===== src/rtl/rx_ieee.sv =====
`default_nettype none
// +----------------------------------------------------------------------------+
// | Module      : rx_ieee                                                       |
// | Description : Oversampling serial receiver, start + DATA_BITS (LSB first)   |
// |               + optional even parity (macro RX_PARITY_EN) + one stop bit.   |
// | Revision    : 1.0 - initial release                                         |
// +----------------------------------------------------------------------------+
module rx_ieee #(
    parameter int CLKS_PER_BIT = 16,
    parameter int DATA_BITS    = 8
) (
    input  logic                 clk,
    input  logic                 reset_n,
    input  logic                 rx,
    output logic [DATA_BITS-1:0] data_out,
    output logic                 data_valid,
    output logic                 frame_err,
    output logic                 busy
`ifdef RX_PARITY_EN
    ,
    output logic                 parity_err
`endif
);

    localparam int c_TMR_W = $clog2(CLKS_PER_BIT);
    localparam int c_IDX_W = (DATA_BITS > 1) ? $clog2(DATA_BITS) : 1;

    localparam logic [c_TMR_W-1:0] c_TMR_HALF = c_TMR_W'(CLKS_PER_BIT / 2 - 1);
    localparam logic [c_TMR_W-1:0] c_TMR_FULL = c_TMR_W'(CLKS_PER_BIT - 1);
    localparam logic [c_TMR_W-1:0] c_TMR_ONE  = c_TMR_W'(1);
    localparam logic [c_IDX_W-1:0] c_IDX_LAST = c_IDX_W'(DATA_BITS - 1);
    localparam logic [c_IDX_W-1:0] c_IDX_ONE  = c_IDX_W'(1);

    typedef enum logic [2:0] {
        S_IDLE   = 3'd0,
        S_START  = 3'd1,
        S_DATA   = 3'd2,
`ifdef RX_PARITY_EN
        S_PARITY = 3'd4,
`endif
        S_STOP   = 3'd3
    } t_state;

    t_state                 r_state;
    t_state                 w_state_nxt;
    logic                   r_sync1;
    logic                   r_sync2;
    logic                   r_rx_prev;
    logic [c_TMR_W-1:0]     r_timer;
    logic [c_IDX_W-1:0]     r_idx;
    logic [DATA_BITS-1:0]   r_shift;

    logic                   w_fall;
    logic                   w_sample;
    logic                   w_last_bit;
    logic                   w_shift_en;
    logic                   w_stop_ok;
    logic                   w_stop_bad;
`ifdef RX_PARITY_EN
    logic                   r_par_bad;
    logic                   w_par_smp;
`endif

    // Edge detect works on the synchronized line only; a line held low never re-arms it.
    assign w_fall     = r_rx_prev & ~r_sync2;
    assign w_sample   = (r_state == S_START) ? (r_timer == c_TMR_HALF)
                                             : (r_timer == c_TMR_FULL);
    assign w_last_bit = (r_idx == c_IDX_LAST);
    assign busy       = (r_state != S_IDLE);

    always_ff @(posedge clk or negedge reset_n) begin
        if (!reset_n) begin
            r_sync1   <= 1'b1;
            r_sync2   <= 1'b1;
            r_rx_prev <= 1'b1;
        end else begin
            r_sync1   <= rx;
            r_sync2   <= r_sync1;
            r_rx_prev <= r_sync2;
        end
    end

    always_ff @(posedge clk or negedge reset_n) begin
        if (!reset_n) begin
            r_state <= S_IDLE;
        end else begin
            r_state <= w_state_nxt;
        end
    end

    always_comb begin
        w_state_nxt = r_state;
        w_shift_en  = 1'b0;
        w_stop_ok   = 1'b0;
        w_stop_bad  = 1'b0;
`ifdef RX_PARITY_EN
        w_par_smp   = 1'b0;
`endif
        case (r_state)
            S_IDLE: begin
                if (w_fall) w_state_nxt = S_START;
            end
            S_START: begin
                if (w_sample) w_state_nxt = r_sync2 ? S_IDLE : S_DATA;
            end
            S_DATA: begin
                if (w_sample) begin
                    w_shift_en = 1'b1;
                    if (w_last_bit) begin
`ifdef RX_PARITY_EN
                        w_state_nxt = S_PARITY;
`else
                        w_state_nxt = S_STOP;
`endif
                    end
                end
            end
`ifdef RX_PARITY_EN
            S_PARITY: begin
                if (w_sample) begin
                    w_par_smp   = 1'b1;
                    w_state_nxt = S_STOP;
                end
            end
`endif
            S_STOP: begin
                if (w_sample) begin
                    w_stop_ok   = r_sync2;
                    w_stop_bad  = ~r_sync2;
                    w_state_nxt = S_IDLE;
                end
            end
            default: w_state_nxt = S_IDLE;
        endcase
    end

    always_ff @(posedge clk or negedge reset_n) begin
        if (!reset_n) begin
            r_timer <= '0;
            r_idx   <= '0;
            r_shift <= '0;
        end else begin
            if (r_state == S_IDLE || w_sample) begin
                r_timer <= '0;
            end else begin
                r_timer <= r_timer + c_TMR_ONE;
            end
            if (w_shift_en) begin
                r_idx   <= w_last_bit ? '0 : (r_idx + c_IDX_ONE);
                r_shift <= {r_sync2, r_shift[DATA_BITS-1:1]};
            end
        end
    end

    always_ff @(posedge clk or negedge reset_n) begin
        if (!reset_n) begin
            data_out   <= '0;
            data_valid <= 1'b0;
            frame_err  <= 1'b0;
        end else begin
            data_valid <= w_stop_ok;
            frame_err  <= w_stop_bad;
            if (w_stop_ok) data_out <= r_shift;
        end
    end

`ifdef RX_PARITY_EN
    // Mismatch is held until the stop bit so it reports alongside data_valid.
    always_ff @(posedge clk or negedge reset_n) begin
        if (!reset_n) begin
            r_par_bad  <= 1'b0;
            parity_err <= 1'b0;
        end else begin
            if (w_par_smp) r_par_bad <= r_sync2 ^ (^r_shift);
            parity_err <= w_stop_ok & r_par_bad;
        end
    end
`endif

endmodule
`default_nettype wire


===== config.mk =====
export PLATFORM = ihp-sg13g2
export DESIGN_NAME = rx_ieee
export DESIGN_NICKNAME = d
export VERILOG_FILES = /design/src/rtl/rx_ieee.sv
export SDC_FILE = /design/constraint.sdc
export NUM_CORES = 1
export LEC_CHECK = 0
export BUFFER_PORTS_ARGS = -buffer_cell sg13g2_buf_1
export CAP_MARGIN = 5
export CELL_PAD_IN_SITES_DETAIL_PLACEMENT = 1
export CELL_PAD_IN_SITES_GLOBAL_PLACEMENT = 1
export CORE_UTILIZATION = 43
export CTS_CLUSTER_SIZE = 6
export DETAILED_ROUTE_END_ITERATION = 8
export GPL_TIMING_DRIVEN = 0
export PLACE_DENSITY = 0.77
export SETUP_SLACK_MARGIN = 0.02
export SYNTH_ARGS = -nofsm -noshare
export SYNTH_HDL_FRONTEND = slang
export SYNTH_SLANG_ARGS = --single-unit

===== constraint.sdc =====
create_clock -name clk -period 0.9 [get_ports clk]
set_input_delay 0.045 -clock clk [delete_from_list [all_inputs] [get_ports clk]]
set_output_delay 0.045 -clock clk [all_outputs]
set_load 0.1 [all_outputs]

Word level (Yosys, flattened, before mapping):

Cells that the tools add are included.
W data, S select, Z words.

* register bits: 31
* input bits: 3
* output and inout port bits: 11
* word-level logic and storage cells: 45

* add/subtract/negate cells: 2
* eq/ne operators: 11
* muxes and demuxes: 16
* bitwise operators: 2
* reductions and logical operators: 4

Operators with widths (number)
* $mux W3: 6
* $pmux W3 S4: 1
* $ne A2 B2 Y1 const B: 5
* $mux W1: 7
* $eq A3 B2 Y1 const B: 2
* $reduce_and A5 Y1: 1
* $add A4 B1 Y4 const B: 1
* $eq A4 B3 Y1 const B: 1
* $eq A4 B4 Y1 const B: 1
* $mux W4: 1
* $add A3 B1 Y3 const B: 1
* $eq A3 B1 Y1 const B: 1
* $eq A3 B3 Y1 const B: 1
* $logic_not A3 Y1: 1
* $reduce_bool A3 Y1: 1
* $mux W2: 1
* $and A1 B1 Y1: 1
* $logic_or A1 B1 Y1: 1
* $not A1 Y1: 1

Depth between registers and ports, before layout:

Gate-level depths: netlist of the first run.

* depth in word-level cells: 4
* gate-level depth with buffers: 4
* mapped depth without buffers: 3

Least setup slack after synthesis of the first run:

No wires, ideal clock.

* path type: register -> register
* start: register r_timer[0]
* end: register data_out[0]
* arrival: 0.836 ns
* data required time: 0.774 ns
* slack: -0.062 ns
* cell stages (with the launch flop): 5
* clock period less this slack: 0.962 ns
* path through: dfrbpq_1 nand3_1 nor4_2 buf_8 mux2_1

* word-level cells in the longest chain between the ends: 4
* elaborated cells on any way between the ends: 5

RTL lines
* start: declaration: line 49 `logic [c_TMR_W-1:0] r_timer;`
* start signal: assignment: line 146 `r_timer <= r_timer + c_TMR_ONE;`
* $eq A4 B4 Y1 or $eq A4 B3 Y1 (tied branches): line 67, 66
* $mux W1 *: line 66 `assign w_sample = (r_state == S_START) ? (r_timer == c_TMR_HALF)`
* $mux W1 *: line 127 `if (w_sample) begin`
* $mux W1 *: line 99 `case (r_state)`
* net w_stop_ok: line 57 `logic w_stop_ok;`
* end signal: assignment: line 163 `if (w_stop_ok) data_out <= r_shift;`
* end: declaration: line 15 `output logic [DATA_BITS-1:0] data_out,`

Mark *: on every way through the listed nets, which the timed path passes. The rest lies on a longest branch.
A chain may end at the register's enable or synchronous reset.

Final worst setup path of the first run:

* start: register r_state[0]
* end: register data_out[4]

* word-level cells in the longest chain between the ends: 4
* elaborated cells on any way between the ends: 5

RTL lines
* start: declaration: line 44 `t_state r_state;`
* start signal: assignment: line 87 `r_state <= w_state_nxt;`
* $eq A3 B1 Y1: line 66
* $mux W1: line 66
* $mux W1: line 127
* $mux W1 *: line 99
* net w_stop_ok: line 57

Marked as above.

==> results.py, run 1 <==
metrics = {
    "synth": {
        "yosysUniqueCellTypes": 18,
        "synth-simple-area-share_pct": 8.73,
        "syn_nets": 87,
        "synth_comb_area_leader": "multiplexers",
        "synthCells": 84,
        "synthMuxAreaShare_pct": 13.4,
        "synth_compound_area_share_pct": 1.84,
        "synth_area_um2": 2160,
        "yosysWarnings": 1,
        "syn_avg_cell_area_um2": 25.7,
        "yosys.area_share.xor_xnor_pct": 4.70,
        "ys_seq_elements": 30,
        "yosysSeqAreaShare_pct": 68.0,
    },
    "placed_design": {
        "port_buffers": 13,
        "pre_cts_slack_ns": -0.395,
        "detailed_place_hpwl_um": 2260,
        "place_inst": 104,
        "dpl-instance-area_um2": 2320,
        "gp_congestion": 0.452,
    },
    "finish": {
        "drive_above_1_share_pct": 20.8,
        "num_antenna_cells": 0,
        "stdcell_area_um2": 2720,
        "area_delta_synth_final_pct": 25.7,
        "layoutNonFillerInstCount": 130,
        "nNetsFinal": 128,
    },
    "die": {
        "core_um2": 4800,
        "die_w_um": 106,
        "start_util_pct": 45.0,
        "die_area_um2": 11200,
        "io_pins": 14,
        "n_tap_cell": 0,
        "fp-row-count": 18,
        "die_h_um": 106,
    },
    "global_route": {
        "grt_first_pass_wirelength_um": 5820,
        "grt_max_degree": 9,
        "grt_pass1_vias": 871,
        "gr-total-overflow": 0,
        "antenna_found_initial": 0,
        "grt_util_all_layers_pct": 5.02,
    },
    "status": {
        "violations": "negative setup slack",
        "status": "complete, but fails checks",
    },
    "sta": {
        "worst_slew_pin_slew_ns": 0.429,
        "timing.fmax_ghz": 1.00,
        "setup_ws_ns": -0.0993,
        "timing.slew.headroom_pct": 82.9,
        "setup-tns-final_ns": -1.02,
        "rsz0062_at_grt": "yes",
        "hold_violations": 0,
        "fin_crit_ns": 0.999,
        "finalCritPeriodShare_pct": 111,
        "drv_fanout": 0,
        "fin_worst_skew_ns": 0.00464,
        "setup_viol": 17,
        "timing.final.max_slew_violations": 0,
    },
    "critical_path": {
        "crit_required_ns": 1.00,
        "slowest_stage": "dfrbpq_2",
        "worstSetupStartpointType": "flop",
        "critPathArrivalTime_ns": 1.10,
        "crit_chain": "inv_1 > nor4_2 > buf_8 > buf_16 > mux2_1",
        "cp_max_fo": 8,
        "rr_worst_depth": 5,
        "rrSetupSlack_ns": -0.1,
        "r2r-start": "r_state[0]$_DFFE_PN0P_",
        "end_kind": "flop",
        "path_class": "flop to flop",
        "slowest_delay_ns": 0.23,
        "rr_endpoint": "data_out[4]$_DFFE_PN0P_",
    },
    "detailed_routing": {
        "postRouteAntennaNets": 0,
        "drc": 0,
        "vias": 788,
        "drt-initial-drc-count": 34,
        "vias_per_cell": 6.06,
        "wl_um": 3560,
        "wl_per_cell_um": 27.4,
        "drt-pass1-iter-count": 4,
    },
    "clock_tree": {
        "cts_tree": "done",
        "cts.sinks": 30,
        "cts-root-buf": "buf_4",
        "h-tree-depth": 3,
        "clockBufferDepth": 2,
        "clock_latency_ns": 0.21,
        "clkTransAtPathRegs_ns": 0.04,
        "cts_buffers": 9,
    },
    "power_and_ir_drop": {
        "switching_power_w": 0.000742,
        "vdd_drop_max_v": 0.00727,
        "power_frac_seq_pct": 62.8,
        "swShare_pct": 21.6,
        "leakagePower_nw": 137,
        "p_per_area_nw_per_um2": 1270,
        "p_int_w": 0.00270,
        "p_comb_share_pct": 15.1,
        "total_power_w": 0.00344,
        "clkPwrFrac_pct": 22.1,
    },
    "min_path": {
        "hp-class": "input port to asynchronous set/reset pin",
    },
    "flow_run": {
        "cap_violations": 0,
    },
}
## flip-flops by register name, indices dropped and copies added (netlist names)
register	count
r_idx	3
data_valid	1
r_shift	8
data_out	8
r_timer	4
r_sync1	1
r_state	2
frame_err	1
r_rx_prev	1
r_sync2	1
## synthesized netlist by cell type
library cell,instances,area (µm²)
dfrbpq_1,30,1470
and4_1,2,29.0
xor2_1,2,29.0
nor2_1,5,36.3
nand2_1,3,21.8
nor4_2,1,21.8
nor4_1,2,21.8
nor3_1,1,9.07
a22oi_1,2,21.7
and3_1,1,12.7
inv_1,6,32.7
buf_8,1,23.6
buf_4,1,14.5
xnor2_1,5,72.6
a21oi_1,1,9.07
nand3_1,4,36.3
mux2_1,16,290
o21ai_1,1,9.07
## placed cells by master, fill, tap and decap left out
| cell | count |
|---|---|
| a21oi_1 | 1 |
| a22oi_1 | 2 |
| and3_1 | 1 |
| and4_1 | 2 |
| buf_1 | 28 |
| buf_16 | 2 |
| buf_2 | 1 |
| buf_4 | 11 |
| buf_8 | 3 |
| dfrbpq_1 | 24 |
| dfrbpq_2 | 6 |
| dlygate4sd3_1 | 1 |
| inv_1 | 8 |
| mux2_1 | 16 |
| nand2_1 | 2 |
| nand2_2 | 1 |
| nand3_1 | 4 |
| nor2_1 | 5 |
| nor3_2 | 1 |
| nor4_1 | 1 |
| nor4_2 | 2 |
| o21ai_1 | 1 |
| xnor2_1 | 5 |
| xor2_1 | 2 |
## per-stage QoR
stage                     hold slack (ns)  util (%)
final                               0.190      56.6
after global routing                0.200      56.6
after CTS                           0.191      55.2
after detailed placement            0.156      48.2
after global placement              0.153      47.2
after floorplan                    0.0958         -
## worst max-delay path by stage
stage                           startpoint                 endpoint  slack (ns)  cells past startpoint
floorplan             r_timer[1]$_DFF_PN0_   r_shift[0]$_DFFE_PN0P_      -0.002                      4
global placement      r_timer[0]$_DFF_PN0_   r_shift[6]$_DFFE_PN0P_        -0.1                      4
detailed placement    r_timer[0]$_DFF_PN0_  data_out[6]$_DFFE_PN0P_       -0.40                      5
CTS                   r_timer[0]$_DFF_PN0_  data_out[4]$_DFFE_PN0P_       -0.08                      6
global route          r_timer[2]$_DFF_PN0_  data_out[4]$_DFFE_PN0P_       -0.15                      6
finish              r_state[0]$_DFFE_PN0P_  data_out[4]$_DFFE_PN0P_        -0.1                      5
## kinds of logic after synthesis
family | Yosys count
xor gates and xnor gates | 7
buffers and inverters | 8
and+or+nand+nor | 19
AOI/OAI and AO/OA | 4
muxes | 16
DFF | 30
## power groups by stage
stage	sequential [W]	combinational [W]	clock, W
4_1_cts	0.00215	0.000495	0.000780
3_3_place_gp	0.00219	0.000352	0
6_report	0.00216	0.000518	0.000759
5_1_grt	0.00217	0.000573	0.000851
3_5_place_dp	0.00219	0.000382	0
2_1_floorplan	0.00217	0.000282	0
## cell type report
cell class	instances	area [µm²]
clock buffers	14	167
multi-input cells	46	642
flip-flops and latches	30	1480
clock inverters	2	10.9
plain buffers	2	47.2
repair buffers	30	336
fillers	287	2080
inverters	6	32.7
## routing by layer
layer / vias to the layer above / GRT usage, % / routed length, µm
Metal1: 402 / - / -
Metal2: 378 / 12.9 / 2040
Metal3: 8 / 7.78 / 1500
Metal4: 0 / 0 / 18
Metal5: - / 0 / 0
## worst max-delay path: cells and delay by family, from the launching register on
family	cells	cell delay, ns
flops	1	0.23
buf+inv	3	0.30
mux	1	0.15
simple gates	1	0.20
## repair_timing
item                                   CTS  global route
endpoints found under the hold margin    1             0
setup endpoints to repair               19            20
pin swaps                                2             2
resized for setup                       12             7
hold buffers                             1             0
setup buffers                            9             0
No activity file was read; power rests on OpenSTA's default activity.
==> inputs of run 2 (changes only) <==
CORE_UTILIZATION = 49   (was 43)
PLACE_DENSITY = 0.83   (was 0.77)
clock period = 1.2 ns   (was 0.9 ns; I/O delays follow)
==> results.py, run 2 (same netlist as run 1, synthesis figures left out) <==
metrics = {
    "sta": {
        "hold_violations": 0,
        "timing.slew.headroom_pct": 83.0,
        "worst_slew_pin_slew_ns": 0.427,
        "drv_fanout": 0,
        "whs_ns": 0.175,
        "finalCritPeriodShare_pct": 93.0,
        "timing.final.max_slew_violations": 0,
        "rsz0062_at_grt": "no",
        "fin_worst_skew_ns": 0.00591,
        "fin_crit_ns": 1.12,
        "setup_viol": 0,
        "setup_ws_ns": 0.0838,
        "timing.fmax_ghz": 0.896,
    },
    "critical_path": {
        "end_kind": "flop",
        "cp_top_family": "buffers and inverters",
        "cp_max_fo": 8,
        "crit_required_ns": 1.31,
        "rr_worst_depth": 6,
        "slowest_stage": "dfrbpq_1",
        "crit_top_cell": "buf_4",
        "cp.depth": 6,
        "worst-path-buf-inv": 3,
        "path_class": "flop to flop",
        "critPathArrivalTime_ns": 1.23,
        "slowest_delay_ns": 0.23,
        "worstSetupStartpointType": "flop",
        "crit_chain": "nand3_1 > buf_4 > nor4_2 > buf_8 > buf_4 > mux2_1",
    },
    "die": {
        "fp-row-count": 17,
        "die_w_um": 101,
        "io_pins": 14,
        "start_util_pct": 51.1,
        "die_area_um2": 10300,
        "n_tap_cell": 0,
        "die_h_um": 101,
        "core_um2": 4230,
    },
    "finish": {
        "area_delta_synth_final_pct": 13.7,
        "fill_cells": 253,
        "layout_common_cells": "29 x dfrbpq_1, 19 x buf_1, 16 x mux2_1, 9 x buf_2, 8 x inv_1",
        "final_common_cell": "dfrbpq_1",
        "num_antenna_cells": 0,
        "reg_top3": "data_out: 8 flops, r_shift: 8 flops, r_timer: 4 flops",
        "drive_above_1_share_pct": 14.4,
        "nNetsFinal": 121,
        "stdcell_area_um2": 2460,
    },
    "placed_design": {
        "pre_cts_slack_ns": -0.150,
        "gp_congestion": 0.455,
        "detailed_place_hpwl_um": 2170,
        "dpl-instance-area_um2": 2310,
        "port_buffers": 13,
    },
    "detailed_routing": {
        "wl_um": 3040,
        "vias": 721,
        "drt-pass1-iter-count": 4,
        "wl_per_cell_um": 25.8,
        "drt-initial-drc-count": 41,
        "vias_per_cell": 6.11,
        "postRouteAntennaNets": 0,
        "drc": 0,
    },
    "clock_tree": {
        "h-tree-depth": 3,
        "clockBufferDepth": 2,
        "cts-root-buf": "buf_2",
        "cts_buffers": 9,
        "clock_latency_ns": 0.23,
        "clkTransAtPathRegs_ns": 0.05,
        "cts_tree": "done",
        "cts.sinks": 30,
    },
    "min_path": {
        "hp-class": "input port to asynchronous set/reset pin",
    },
    "global_route": {
        "grt_first_pass_wirelength_um": 5050,
        "grt_util_all_layers_pct": 4.64,
        "grt_max_degree": 9,
        "grt_pass1_vias": 786,
        "gr-total-overflow": 0,
        "antenna_found_initial": 0,
    },
    "status": {
        "status": "finished, final reports clean",
    },
    "power_and_ir_drop": {
        "leakagePower_nw": 114,
        "vdd_drop_max_v": 0.00768,
        "p_per_area_nw_per_um2": 931,
    },
    "flow_run": {
        "cap_violations": 0,
    },
}
-- run 2: path summary, 6_finish.rpt --
kind / slack (ns) / end / start
hold / removal: 0.17 / r_shift[1]$_DFFE_PN0P_ / reset_n
max in group asynchronous: 0.48 / r_shift[2]$_DFFE_PN0P_ / reset_n
setup / recovery: 0.08 / data_out[5]$_DFFE_PN0P_ / r_timer[1]$_DFF_PN0_
setup reg to reg: 0.08 / data_out[5]$_DFFE_PN0P_ / r_timer[1]$_DFF_PN0_
min in group clk: 0.20 / r_sync2$_DFF_PN1_ / r_sync1$_DFF_PN1_
hold reg to reg: 0.20 / r_sync2$_DFF_PN1_ / r_sync1$_DFF_PN1_
-- run 2: layer usage --
metal   up-vias  routed length (µm)  track usage [%]
Metal1      384                   -                -
Metal2      331                1680             12.1
Metal3        6                1330             7.16
Metal4        0                  34                0
Metal5        -                   0                0
-- run 2: stage by stage --
step,total power [W],util [%],std cells,setup TNS (ns)
4_1_cts,0.00229,57.8,118,0
2_1_floorplan,0.00183,-,84,0
3_5_place_dp,0.00191,54.6,104,-1.78
5_1_grt,0.00239,58.1,118,0
3_3_place_gp,0.00188,53.4,97,0
6_report,0.00229,58.1,118,0
-- run 2: layout make-up --
type / instances / area [µm²] / area share (%)
flip-flops and latches: 30 / 1470 / 59.9
multi-input cells: 46 / 624 / 25.4
repair buffers: 23 / 198 / 8.05
clock buffers: 9 / 81.6 / 3.32
plain buffers: 2 / 38.1 / 1.55
inverters: 6 / 32.7 / 1.33
clock inverters: 2 / 10.9 / 0.443
-- run 2: power by group --
part	switching (W)	total, W	internal [W]
sequential	0.000107	0.00162	0.00152
clock	0.000211	0.000363	0.000151
combinational	0.000178	0.000301	0.000123
-- run 2: what timing repair did --
item | in CTS | in global routing
setup buffers | 2 | 0
gates resized for setup | 3 | 3
pin swaps | 1 | 0
hold buffers | 1 | 0
hold endpoints to repair | 1 | 0
endpoints found under the setup margin | 16 | 15
